==> src/rtl/instr_loader.sv <==
`default_nettype none
// ============================================================================
// Module   : instr_loader
// Brief    : Assembles a big-endian byte stream into 32-bit words, writes them
//            to consecutive instruction-memory addresses and releases the CPU
//            hold once the HALT word lands. Optional checksum byte after HALT
//            when INSTR_LOADER_CHECKSUM_EN is defined.
// Revision : 1.0 - initial release
// ============================================================================
module instr_loader #(
    parameter int          ADDR_WIDTH = 8,
    parameter logic [31:0] HALT_WORD  = 32'hFFFF_FFFF
) (
    input  logic                  clk,
    input  logic                  rst_n,
    input  logic                  start,
    input  logic [7:0]            rx_data,
    input  logic                  rx_valid,
    output logic                  imem_we,
    output logic [ADDR_WIDTH-1:0] imem_addr,
    output logic [31:0]           imem_wdata,
    output logic                  cpu_hold,
    output logic                  busy,
    output logic                  done,
    output logic                  error,
    output logic [ADDR_WIDTH:0]   word_count
);

    localparam logic [1:0] c_IDLE  = 2'd0;
    localparam logic [1:0] c_RECV  = 2'd1;
    localparam logic [1:0] c_DONE  = 2'd2;
`ifdef INSTR_LOADER_CHECKSUM_EN
    localparam logic [1:0] c_CHECK = 2'd3;
`endif
    localparam logic [ADDR_WIDTH-1:0] c_LAST_ADDR = {ADDR_WIDTH{1'b1}};

    logic [1:0]            r_state;
    logic [1:0]            r_byte_idx;
    logic [23:0]           r_asm;
    logic [ADDR_WIDTH-1:0] r_ptr;
`ifdef INSTR_LOADER_CHECKSUM_EN
    logic [7:0]            r_csum;
`endif

    logic [31:0] w_word;
    logic        w_last_byte;
    logic        w_is_halt;

    // The fourth byte completes the word combinationally so it can be written
    // on the same edge it is sampled.
    assign w_word      = {r_asm, rx_data};
    assign w_last_byte = rx_valid && (r_byte_idx == 2'd3);
    assign w_is_halt   = (w_word == HALT_WORD);

    always_ff @(posedge clk or negedge rst_n) begin
        if (!rst_n) begin
            r_state    <= c_IDLE;
            r_byte_idx <= 2'd0;
            r_asm      <= 24'd0;
            r_ptr      <= '0;
            imem_we    <= 1'b0;
            imem_addr  <= '0;
            imem_wdata <= 32'd0;
            cpu_hold   <= 1'b1;
            busy       <= 1'b0;
            done       <= 1'b0;
            error      <= 1'b0;
            word_count <= '0;
`ifdef INSTR_LOADER_CHECKSUM_EN
            r_csum     <= 8'd0;
`endif
        end else begin
            imem_we <= 1'b0;
            case (r_state)
                c_IDLE, c_DONE: begin
                    if (start) begin
                        r_state    <= c_RECV;
                        r_byte_idx <= 2'd0;
                        r_ptr      <= '0;
                        busy       <= 1'b1;
                        done       <= 1'b0;
                        error      <= 1'b0;
                        cpu_hold   <= 1'b1;
                        word_count <= '0;
`ifdef INSTR_LOADER_CHECKSUM_EN
                        r_csum     <= 8'd0;
`endif
                    end
                end
                c_RECV: begin
                    if (rx_valid) begin
                        r_asm      <= w_word[23:0];
                        r_byte_idx <= r_byte_idx + 2'd1;
`ifdef INSTR_LOADER_CHECKSUM_EN
                        r_csum     <= r_csum ^ rx_data;
`endif
                    end
                    if (w_last_byte) begin
                        imem_we    <= 1'b1;
                        imem_addr  <= r_ptr;
                        imem_wdata <= w_word;
                        word_count <= word_count + 1'b1;
                        if (w_is_halt) begin
`ifdef INSTR_LOADER_CHECKSUM_EN
                            r_state  <= c_CHECK;
`else
                            r_state  <= c_DONE;
                            busy     <= 1'b0;
                            done     <= 1'b1;
                            cpu_hold <= 1'b0;
`endif
                        end else if (r_ptr == c_LAST_ADDR) begin
                            // Memory full: flag it rather than wrap onto address 0.
                            r_state  <= c_DONE;
                            error    <= 1'b1;
                            busy     <= 1'b0;
                            done     <= 1'b1;
                            cpu_hold <= 1'b0;
                        end else begin
                            r_ptr <= r_ptr + 1'b1;
                        end
                    end
                end
`ifdef INSTR_LOADER_CHECKSUM_EN
                c_CHECK: begin
                    if (rx_valid) begin
                        error    <= (rx_data != r_csum);
                        r_state  <= c_DONE;
                        busy     <= 1'b0;
                        done     <= 1'b1;
                        cpu_hold <= 1'b0;
                    end
                end
`endif
                default: r_state <= c_IDLE;
            endcase
        end
    end

endmodule
`default_nettype wire

==> config.mk <==
export PLATFORM = asap7
export DESIGN_NAME = instr_loader
export DESIGN_NICKNAME = d
export VERILOG_FILES = /design/src/rtl/instr_loader.sv
export SDC_FILE = /design/constraint.sdc
export NUM_CORES = 1
export LEC_CHECK = 0
export BUFFER_PORTS_ARGS = -buffer_cell BUFx2_ASAP7_75t_R
export CAP_MARGIN = 10
export CORE_MARGIN = 1.2
export CORE_UTILIZATION = 35
export CORNER = BC
export CTS_BUF_LIST = BUFx4_ASAP7_75t_R
export DETAILED_ROUTE_END_ITERATION = 12
export GPL_ROUTABILITY_DRIVEN = 0
export PLACE_DENSITY_LB_ADDON = 0.08
export SYNTH_ARGS = -nofsm -noshare
export SYNTH_HDL_FRONTEND = slang
export SYNTH_SLANG_ARGS = --single-unit
==> constraint.sdc <==
# times in ps, capacitances in fF
create_clock -name clk -period 442 [get_ports clk]
set_clock_uncertainty 10 [all_clocks]
set_input_delay 88.4 -clock clk [delete_from_list [all_inputs] [get_ports clk]]
set_output_delay 88.4 -clock clk [all_outputs]
set_load 1 [all_outputs]
## Word-level counts from Yosys, hierarchy flattened

Index checks and enable logic that the tools add are counted.

| storage, ports and cells | value |
|---|---|
| output and inout port bits | 54 |
| logic and storage cells | 70 |
| register bits after elaboration | 90 |
| input port bits | 12 |

| cells by class | value |
|---|---|
| muxes and demuxes | 31 |
| eq/ne operators | 12 |
| reduce and logical (&&, ||, !) cells | 12 |
| add/subtract/negate cells | 3 |

Operators with widths:

| operator | number |
|---|---|
| == test 32 bit, second input constant | 1 |
| 2-to-1 mux 8 bit | 4 |
| 2-to-1 mux 9 bit | 2 |
| one-hot mux 9 bit (2 select lines) | 1 |
| one-hot mux 8 bit (2 select lines) | 1 |
| 2-to-1 mux 1 bit | 12 |
| 2-to-1 mux 2 bit | 6 |
| != test 2 bit, second input constant | 6 |
| AND reduction 5 bit | 2 |
| adder 9 x 1 -> 9 bit, second input constant | 1 |
| AND reduction 3 bit | 3 |
| adder 8 x 1 -> 8 bit, second input constant | 1 |
| == test 8 bit, second input constant | 1 |
| one-hot mux 2 bit (2 select lines) | 2 |
| one-hot mux 1 bit (2 select lines) | 3 |
| == test 2 bit, second input constant | 2 |
| AND reduction 2 bit | 2 |
| AND reduction 4 bit | 1 |
| != test 3 bit, second input constant | 1 |
| adder 2 x 1 -> 2 bit, second input constant | 1 |
| == test 2 x 1 -> 1 bit, second input constant | 1 |
| zero test 2 bit | 1 |
| nonzero test 2 bit | 1 |
| OR reduction 2 bit | 1 |
| logical AND 1 bit | 1 |

## Logic depth before layout (Yosys ltp)

Gate-level depths: netlist of run 1.

| depth | value |
|---|---|
| word-level depth | 5 |
| mapped depth | 7 |
| depth with buffers taken out | 6 |

## Worst setup path after synthesis of run 1

OpenSTA, ideal clock, no wires.

| path | value |
|---|---|
| path type | input to register |
| start point | input port rx_data[5] |
| end point | register r_ptr[3] |
| stages | 6 |
| buffers on the path | 0 |
| arrival time | 232.0 ps |
| setup slack | 185.4 ps |
| cell sequence | AND4x1 -> AND5x1 -> AND4x2 -> AO221x2 -> AO32x1 -> AO21x2 |

| on the way | value |
|---|---|
| cells in the longest elaborated chain, start to end | 3 |

RTL lines:

| what | line | RTL |
|---|---|---|
| start, declared | 17 | `input logic [7:0] rx_data,` |
| == test 32 bit | 53 | `assign w_is_halt = (w_word == HALT_WORD);` |
| != test 2 bit (no source line) | - |  |
| AND reduction 5 bit (no source line) | - |  |
| end signal, assigned | 120 | `r_ptr <= r_ptr + 1'b1;` |
| end, declared | 40 | `logic [ADDR_WIDTH-1:0] r_ptr;` |

Every way passes these cells.
A chain may end at the register's enable or synchronous reset.

## Worst setup path in the final report of run 1

| path | value |
|---|---|
| start point | register r_state[0] |
| end point | register r_ptr[1] |

| on the way | value |
|---|---|
| cells in the longest elaborated chain, start to end | 4 |
| elaborated cells on any way between the ends | 11 |

RTL lines:

| what | line | RTL |
|---|---|---|
| start, declared | 37 | `logic [1:0] r_state;` |
| start signal, assigned | 57 | `r_state <= c_IDLE;` |
| start signal, assigned | 77 | `r_state <= c_RECV;` |
| start signal, assigned | 107 | `r_state <= c_DONE;` |
| == test 2 bit / zero test 2 bit (equally long branches) | 74 | `case (r_state)` |
| OR reduction 2 bit | 74 |  |
| != test 2 bit (no source line) / nonzero test 2 bit (equally long branches) | - |  |
| AND reduction 5 bit (no source line) | - |  |

Parallel ways exist; a longest one is shown, timed or not.

==> flow_summary.yaml, run 1 <==
global_routing:
  grt_max_degree: 47
  grt_use_total_pct: 6.30
  grt_pass1_vias: 3844
  grt-ovfl-total: 0
  grt_pass1_wl_mm: 1.96
sta:
  finalHoldViolCount: 0
  tns_ps: 0
  worst_slew_pin_slew_ps: 190
  finalCritPeriodShare_pct: 62.9
  slew_headroom_pct: 40.8
  post-route-min-period_ps: 278
  fin_ws_ps: 164
  fmax_mhz: 3600
  rsz0062_at_grt: "no"
  setup_viol: 0
  finalMaxSlewViolations: 0
pwr:
  power.leakage_nw: 33.7
  powerDensity_nw_per_um2: 14100
  vdd_drop_max_uv: 2570
  switching_share_pct: 33.5
  p_int_w: 0.000681
  p_switching_w: 0.000343
  seqPwrFrac_pct: 47.3
  clkPwrFrac_pct: 15.6
  p_total_w: 0.00102
  pwr-share-comb_pct: 37.1
clocking:
  cts_tree: "done"
  clock-sinks: 90
  clk_pin_slew_ps: 20
  cts_buffers: 9
  htreeDepth: 3
  cts_resized: 0
  clock_latency_ps: 49
  cts_hold_buf: 0
  clock_tree.buffer_depth: 2
  post-cts-setup-buffers: 0
  cts-root-buf: "BUFx4"
hold_path:
  min_path_cells: 1
  min_path_type: "reg -> reg"
synth:
  ys_seq_elements: 90
  syn_inst: 407
  ys_types: 33
  synth_warnings: 1
  syn-cell-area_um2: 60.7
  syn_area_per_cell_um2: 0.149
  seq_area_frac_synth_pct: 56.2
detailed_routing:
  via_count: 3970
  drt-m2-wl_um: 555
  wl_m3_um: 555
  highest_layer: "M5"
  wirelength_mm: 1.20
  drt_iter0_drc: 45
  via_per_inst: 6.01
  dr.pass1.iters: 3
  wl_per_cell_um: 1.81
  wl_m4_um: 52
  drc_errors: 0
  ant_nets: 0
final_layout:
  fin_cells: 661
  area.growth.synth_to_final_pct: 19.7
  layout_common_cells: "DFFASRHQNx1, TIEHIx1, INVx1"
  n_antenna_cell: 0
  drive_gt1_share_pct: 29.6
  nets: 572
  fillers: 948
  final_util_pct: 42.8
setup_path:
  worstRegToRegCells: 5
  cp.required_ps: 469
  worst_setup_path_end_kind: "flip-flop"
  r2r_slack_ps: 164
  crit_arrival_ps: 304
  start_kind: "flip-flop"
  cp_max_fo: 31
  crit_type: "reg -> reg"
placement:
  dp_hpwl_um: 868
  placed_cells: 645
  place_ws_ps: 123
  port_buffers: 65
floorplanning:
  initial_utilization_pct: 35.7
  core-area_um2: 170
  ioPinCount: 66
  die_x_um: 15.6
  die_y_um: 15.6
  die-area_um2: 243
  placementRows: 48
run:
  drv_cap: 0
outcome:
  status: "complete, no violations"
sequential cells by signal (all words and copies together) (netlist names):
signal / cells
r_asm: 24
r_byte_idx: 2
done: 1
imem_addr: 8
word_count: 9
r_state: 2
imem_wdata: 32
busy: 1
imem_we: 1
cpu_hold: 1
error: 1
r_ptr: 8
per-layer routing:
metal | vias up | track usage (%)
M7 | - | 0
M6 | 0 | 0
M1 | 1523 | -
M3 | 142 | 11.5
M5 | 0 | 2.16
M4 | 41 | 1.50
M2 | 2264 | 15.8
path summary, 6_finish.rpt:
check	end	start
setup reg to reg	r_ptr[1]	r_state[0]
min in group asynchronous	imem_wdata[25]	rst_n
max in group asynchronous	imem_addr[2]	rst_n
setup / recovery	r_ptr[1]	r_state[0]
hold reg to reg	busy	busy
hold / removal	busy	busy
through the flow:
stage / hold WS (ps) / area [µm²]
2_1_floorplan: 27.1 / 64.6
3_3_place_gp: 28.2 / 71.4
3_5_place_dp: 28.6 / 71.4
4_1_cts: 28.7 / 72.7
5_1_grt: 30.0 / 72.7
6_report: 28.5 / 72.7
logic make-up (layout without fill, tap and decap cells):
kind of cell	count (synthesis)	count (layout)	share of synthesized area [%]
flops	90	90	56.2
compound gates	103	103	17.5
other cells	1	90	0.0720
xor+xnor	1	1	0.264
buf+inv	89	158	7.37
simple gates	123	123	18.6
critical path: stages, from the launching register on:
cell,delay (ps)
DFFASRHQNx1,65
OR5x1,68
BUFx3,46
AO221x2,39
OAI21x1,11
AND3x2,21
synth_stat cells:
master / n / area [µm²]
DFFASRHQNx1: 90 / 34.1
INVx1: 72 / 3.15
OA21x2: 45 / 4.59
NAND2x1: 42 / 3.67
AO21x1: 29 / 2.54
AND2x2: 24 / 2.10
BUFx2: 15 / 1.09
NOR2x1: 15 / 1.31
AOI21x1: 12 / 1.40
OR3x1: 10 / 0.875
AND3x1: 8 / 0.700
OAI21x1: 8 / 0.933
AND4x1: 7 / 0.714
OR4x1: 4 / 0.408
OR2x2: 3 / 0.262
OR5x1: 3 / 0.350
AND5x1: 2 / 0.233
AO21x2: 2 / 0.204
AO32x1: 2 / 0.233
AND2x4: 1 / 0.146
AND3x2: 1 / 0.102
AND4x2: 1 / 0.117
AO221x2: 1 / 0.160
AO22x1: 1 / 0.131
AOI211x1: 1 / 0.175
AOI22x1: 1 / 0.146
BUFx3: 1 / 0.0875
BUFx6f: 1 / 0.146
NAND3x1: 1 / 0.160
NOR3x1: 1 / 0.160
OA211x2: 1 / 0.117
TIEHIx1: 1 / 0.0437
XNOR2x2: 1 / 0.160
power groups by stage:
stage	registers, W	clock network (W)	logic [W]
after floorplan	0.000484	0	0.000266
after global placement	0.000493	0	0.000382
after detailed placement	0.000494	0	0.000383
after CTS	0.000485	0.000165	0.000385
after global routing	0.000491	0.000174	0.000405
final	0.000484	0.000160	0.000380
final cells by class:
type	count	area, µm²	share of cell area [%]
timing repair buffer	70	5.23	7.20
multi-input combinational	227	22.1	30.4
inverter	72	3.16	4.35
tap	96	2.80	3.85
clock buffer	9	0.919	1.26
sequential	90	34.1	46.9
clock inverter	7	0.452	0.621
tie	90	3.94	5.41
Note: power is estimated with default switching activity, not from simulation.
==> run 2: changes to the inputs <==
==> constraint.sdc (replaced) <==
# times in ps, capacitances in fF
create_clock -name clk -period 220 [get_ports clk]
set_clock_uncertainty 10 [all_clocks]
set_input_delay 44 -clock clk [delete_from_list [all_inputs] [get_ports clk]]
set_output_delay 44 -clock clk [all_outputs]
set_load 1 [all_outputs]
==> flow_summary.yaml, run 2 (synthesis gave the netlist of run 1 again) <==
outcome:
  status: "complete, no violations"
sta:
  setup_viol: 0
  post-route-min-period_ps: 216
  finalCritPeriodShare_pct: 98.4
  worst_slew_pin_slew_ps: 79.1
  rsz0062_at_grt: "no"
  finalHoldViolCount: 0
  tns_ps: 0
  fmax_mhz: 4620
  slew_headroom_pct: 75.3
  finalMaxSlewViolations: 0
final_layout:
  drive_gt1_share_pct: 35.3
  fillers: 940
  n_antenna_cell: 0
  largest_register_ffs: 32
  top_register: "imem_wdata"
  layout_common_cells: "DFFASRHQNx1, TIEHIx1, BUFx2"
  area.growth.synth_to_final_pct: 27.3
  nets: 622
  final_area_um2: 77.3
  reg.largest.list: "imem_wdata x32, r_asm x24, word_count x9"
setup_path:
  cp.required_ps: 245
  cp_slowest_cell: "DFFASRHQNx1"
  crit_chain: "OR5x1 > AND2x4 > AOI21x1 > AND5x1 > AO21x2"
  critical-path-max-stage-delay_ps: 52
  cp_max_fo: 8
  crit_type: "reg -> reg"
  crit_arrival_ps: 242
  cp-startpoint: "r_byte_idx[1]"
  start_kind: "flip-flop"
  rr_startpoint: "r_byte_idx[1]"
  worst_setup_path_end_kind: "flip-flop"
placement:
  placed_area_um2: 75.2
  port_buffers: 65
  dp_hpwl_um: 910
run:
  drv_cap: 0
detailed_routing:
  wl_m4_um: 72
  highest_layer: "M5"
  dr.pass1.iters: 3
  drt_iter0_drc: 108
  via_per_inst: 5.87
  ant_nets: 0
  wirelength_mm: 1.20
  wl_m3_um: 539
  drt-m2-wl_um: 551
  via_count: 4177
  drc_errors: 0
  wl_per_cell_um: 1.68
floorplanning:
  ioPinCount: 66
  die-area_um2: 243
  core-area_um2: 170
  initial_utilization_pct: 35.7
  placementRows: 48
  die_x_um: 15.6
  die_y_um: 15.6
hold_path:
  min_path_type: "in -> async"
clocking:
  clock_tree.buffer_depth: 2
  post-cts-setup-buffers: 0
  cts_buffers: 9
  cts_tree: "done"
  clock-sinks: 90
  clock_latency_ps: 49
  htreeDepth: 3
  clk_pin_slew_ps: 21
  cts-root-buf: "BUFx4"
pwr:
  powerDensity_nw_per_um2: 27500
  vdd_drop_max_uv: 4480
  power.leakage_nw: 38.1
global_routing:
  grt_use_total_pct: 6.27
  grt-ovfl-total: 0
  grt_pass1_vias: 3876
  grt_max_degree: 35
  grt_pass1_wl_mm: 1.95
[run 2: changes by cell type in the layout (fill, tap and decap cells not counted), sizes merged]
| cell | before | now |
|---|---|---|
| BUF | 79 | 129 |
[run 2: timing repair]
item / 4_1_cts / 5_1_grt
hold buffers: 9 / 0
setup endpoints to repair: 0 / 6
resized for setup: 0 / 1
endpoints found under the hold margin: 21 / 0
[run 2: worst max-delay path: cells and delay by family (launching register included)]
family	cells	cell delay, ps
flops	1	52
compound gates	2	37
simple gates	3	101
[run 2: final cells by class]
cell class	count	area [µm²]	share of cell area (%)
flip-flops and latches	90	34.1	44.1
multi-input cells	227	22.2	28.7
repair buffers	120	9.71	12.6
tie cells	90	3.94	5.09
inverters	72	3.16	4.09
well taps	96	2.80	3.62
clock buffers	9	0.919	1.19
clock inverters	7	0.539	0.697
[run 2: worst paths after layout]
kind | end | slack [ps] | depth (start not counted)
setup / recovery | r_ptr[3] | 4 | 5
hold / removal | r_asm[7] | 2 | 3
setup reg to reg | r_ptr[3] | 4 | 5
hold reg to reg | busy | 28 | 1
max in group asynchronous | cpu_hold | 145 | 4
min in group clk | r_ptr[7] | 3 | 3
[run 2: where the power goes]
part           internal, W  switching, W
Combinational     0.000466      0.000383
Clock             0.000115      0.000222
Sequential        0.000840      0.000102
Total              0.00142      0.000707
[run 2: per-stage QoR]
stage | total power [W] | utilization (%) | setup slack [ps] | instances | hold WS (ps)
6_report | 0.00213 | 45.5 | 3.59 | 711 | 2.33
5_1_grt | 0.00222 | 45.5 | 0.620 | 711 | 1.19
4_1_cts | 0.00215 | 45.4 | 1.44 | 711 | 1.14
3_5_place_dp | 0.00182 | 44.2 | -13.2 | 686 | 28.6
3_3_place_gp | 0.00181 | 44.2 | -11.5 | 686 | 28.4
2_1_floorplan | 0.00151 | - | 4.50 | 496 | 8.21
[run 2: metal layers]
metal | GRT usage [%] | up-vias
M2 | 15.5 | 2342
M5 | 2.18 | 0
M1 | - | 1623
M4 | 1.85 | 46
M7 | 0 | -
M6 | 0 | 0
M3 | 11.4 | 166
==> run 3: changes to the inputs <==
==> constraint.sdc (replaced) <==
# times in ps, capacitances in fF
create_clock -name clk -period 180 [get_ports clk]
set_clock_uncertainty 10 [all_clocks]
set_input_delay 36 -clock clk [delete_from_list [all_inputs] [get_ports clk]]
set_output_delay 36 -clock clk [all_outputs]
set_load 1 [all_outputs]
==> flow_summary.yaml, run 3 (synthesis gave the netlist of run 1 again) <==
outcome:
  status: "complete, but fails checks"
  violations: "negative setup slack"
floorplanning:
  die_y_um: 15.6
  die-area_um2: 243
  placementRows: 48
  ioPinCount: 66
  initial_utilization_pct: 35.7
  core-area_um2: 170
  die_x_um: 15.6
detailed_routing:
  via_per_inst: 5.98
  wl_per_cell_um: 1.91
  drc_errors: 0
  ant_nets: 0
  dr.pass1.iters: 3
  wirelength_mm: 1.48
  drt_iter0_drc: 91
  via_count: 4647
sta:
  post-route-min-period_ps: 210
  slew_headroom_pct: 74.8
  finalHoldViolCount: 0
  fmax_mhz: 4750
  finalMaxSlewViolations: 0
  fin_ws_ps: -30.4
  rsz0062_at_grt: "yes"
  setup_viol: 63
  worst_slew_pin_slew_ps: 80.7
  finalCritPeriodShare_pct: 117
global_routing:
  grt_use_total_pct: 7.54
  grt_max_degree: 39
  grt-ovfl-total: 0
  grt_pass1_vias: 4305
  grt_pass1_wl_mm: 2.30
clocking:
  clock_latency_ps: 49
  clock_tree.buffer_depth: 2
  cts_tree: "done"
  cts_buffers: 9
  htreeDepth: 3
  clk_pin_slew_ps: 20
  cts-root-buf: "BUFx4"
  clock-sinks: 90
final_layout:
  nets: 689
  drive_gt1_share_pct: 43.3
  n_antenna_cell: 0
  top_register: "imem_wdata"
  largest_register_ffs: 32
  area.growth.synth_to_final_pct: 43.6
  layout_common_cells: "DFFASRHQNx1, TIEHIx1, BUFx3"
  reg.largest.list: "imem_wdata x32, r_asm x24, word_count x9"
  fin_cells: 777
  final_util_pct: 51.3
pwr:
  clkPwrFrac_pct: 14.8
  seqPwrFrac_pct: 40.2
  switching_share_pct: 32.1
  p_int_w: 0.00193
  p_total_w: 0.00285
  p_switching_w: 0.000914
  pwr-share-comb_pct: 45.0
  vdd_drop_max_uv: 5740
  powerDensity_nw_per_um2: 32600
  power.leakage_nw: 50.9
setup_path:
  r2r_slack_ps: -30
  rr_startpoint: "r_byte_idx[1]"
  crit_chain: "OR5x1 > BUFx3 > AO221x2 > BUFx3 > OAI21x1 > AND3x2"
  cp_slowest_cell: "DFFASRHQNx1"
  cp_max_fo: 6
  crit_type: "reg -> reg"
  endpoint: "r_ptr[1]"
  start_kind: "flip-flop"
  worst_setup_path_end_kind: "flip-flop"
  cp_common_cell: "BUFx3"
  worstRegToRegCells: 6
  critical-path-max-stage-delay_ps: 49
  cp-startpoint: "r_byte_idx[1]"
  cp.required_ps: 205
  timing.rr.end: "r_ptr[1]"
  crit_arrival_ps: 235
run:
  drv_cap: 0
hold_path:
  holdCritStartpoint: "rx_data[6]"
  min_path_type: "in -> reg"
placement:
  placed_cells: 718
  port_buffers: 65
  dp_hpwl_um: 991
run 3: changes by cell type in the layout (fill, tap and decap cells not counted), moves of 3 or more:
cell	change
BUFx2	-6
AND2x4	+3
INVx1	-7
BUFx6f	+11
NAND2x1	-3
BUFx4	+3
BUFx3	+46
AND2x2	-3
BUFx12f	+14
NAND2x2	+3
INVx2	+5
run 3: layout make-up:
cell class                      count  area [µm²]
Fill cell                         942        82.8
Sequential cell                    90        34.1
Multi-Input combinational cell    227        22.8
Timing Repair Buffer              186        18.7
Tie cell                           90        3.94
Inverter                           72        3.35
Tap cell                           96        2.80
Clock buffer                       12        1.22
Clock inverter                      3       0.219
Timing Repair inverter              1       0.117
run 3: power groups by stage:
stage	Sequential (W)	Clock (W)	Combinational, W
final	0.00114	0.000421	0.00128
after global routing	0.00116	0.000453	0.00135
after CTS	0.00114	0.000430	0.00122
after detailed placement	0.00117	0	0.00111
after global placement	0.00117	0	0.00111
after floorplan	0.00119	0	0.000657
run 3: timing repair:
action / 4_1_cts / 5_1_grt
pin swaps: 23 / 14
endpoints found under the setup margin: 76 / 90
hold buffers: 3 / 5
gates cloned: 9 / 5
gates resized for setup: 48 / 39
setup buffers: 13 / 17
hold endpoints to repair: 10 / 7
run 3: worst min path at each step:
stage,to,slack (ps),depth (start not counted)
after global routing,r_asm[0],0.4,3
after floorplan,cpu_hold,0.2,0
after CTS,imem_wdata[2],0.1,3
final,imem_wdata[6],4,3
after global placement,cpu_hold,29,1
after detailed placement,cpu_hold,29,1
run 3: worst max-delay path: cells and delay by family, from the launching register on:
family                 cells  cell delay, ps
DFF                        1              49
and+or+nand+nor            2              57
buffers and inverters      2              37
AOI/OAI and AO/OA          2              42
run 3: per-stage QoR:
| step | instance area (µm²) | setup slack, ps | hold WS [ps] | TNS, ps |
|---|---|---|---|---|
| final | 87.2 | -30.4 | 3.76 | -1189 |
| after global placement | 78.4 | -45.6 | 28.9 | -1388 |
| after global routing | 87.2 | -35.0 | 0.385 | -1522 |
| after floorplan | 64.7 | -33.8 | 0.208 | -1070 |
| after detailed placement | 78.4 | -46.5 | 29.2 | -1456 |
| after CTS | 83.9 | -32.3 | 0.106 | -1416 |
run 3: metal layers:
layer | vias up | routed length, µm | track usage, %
M6 | 0 | 0 | 0
M1 | 1755 | - | -
M7 | - | 0 | 0
M5 | 0 | 41 | 2.42
M2 | 2635 | 617 | 17.8
M4 | 46 | 102 | 1.95
M3 | 211 | 723 | 14.7
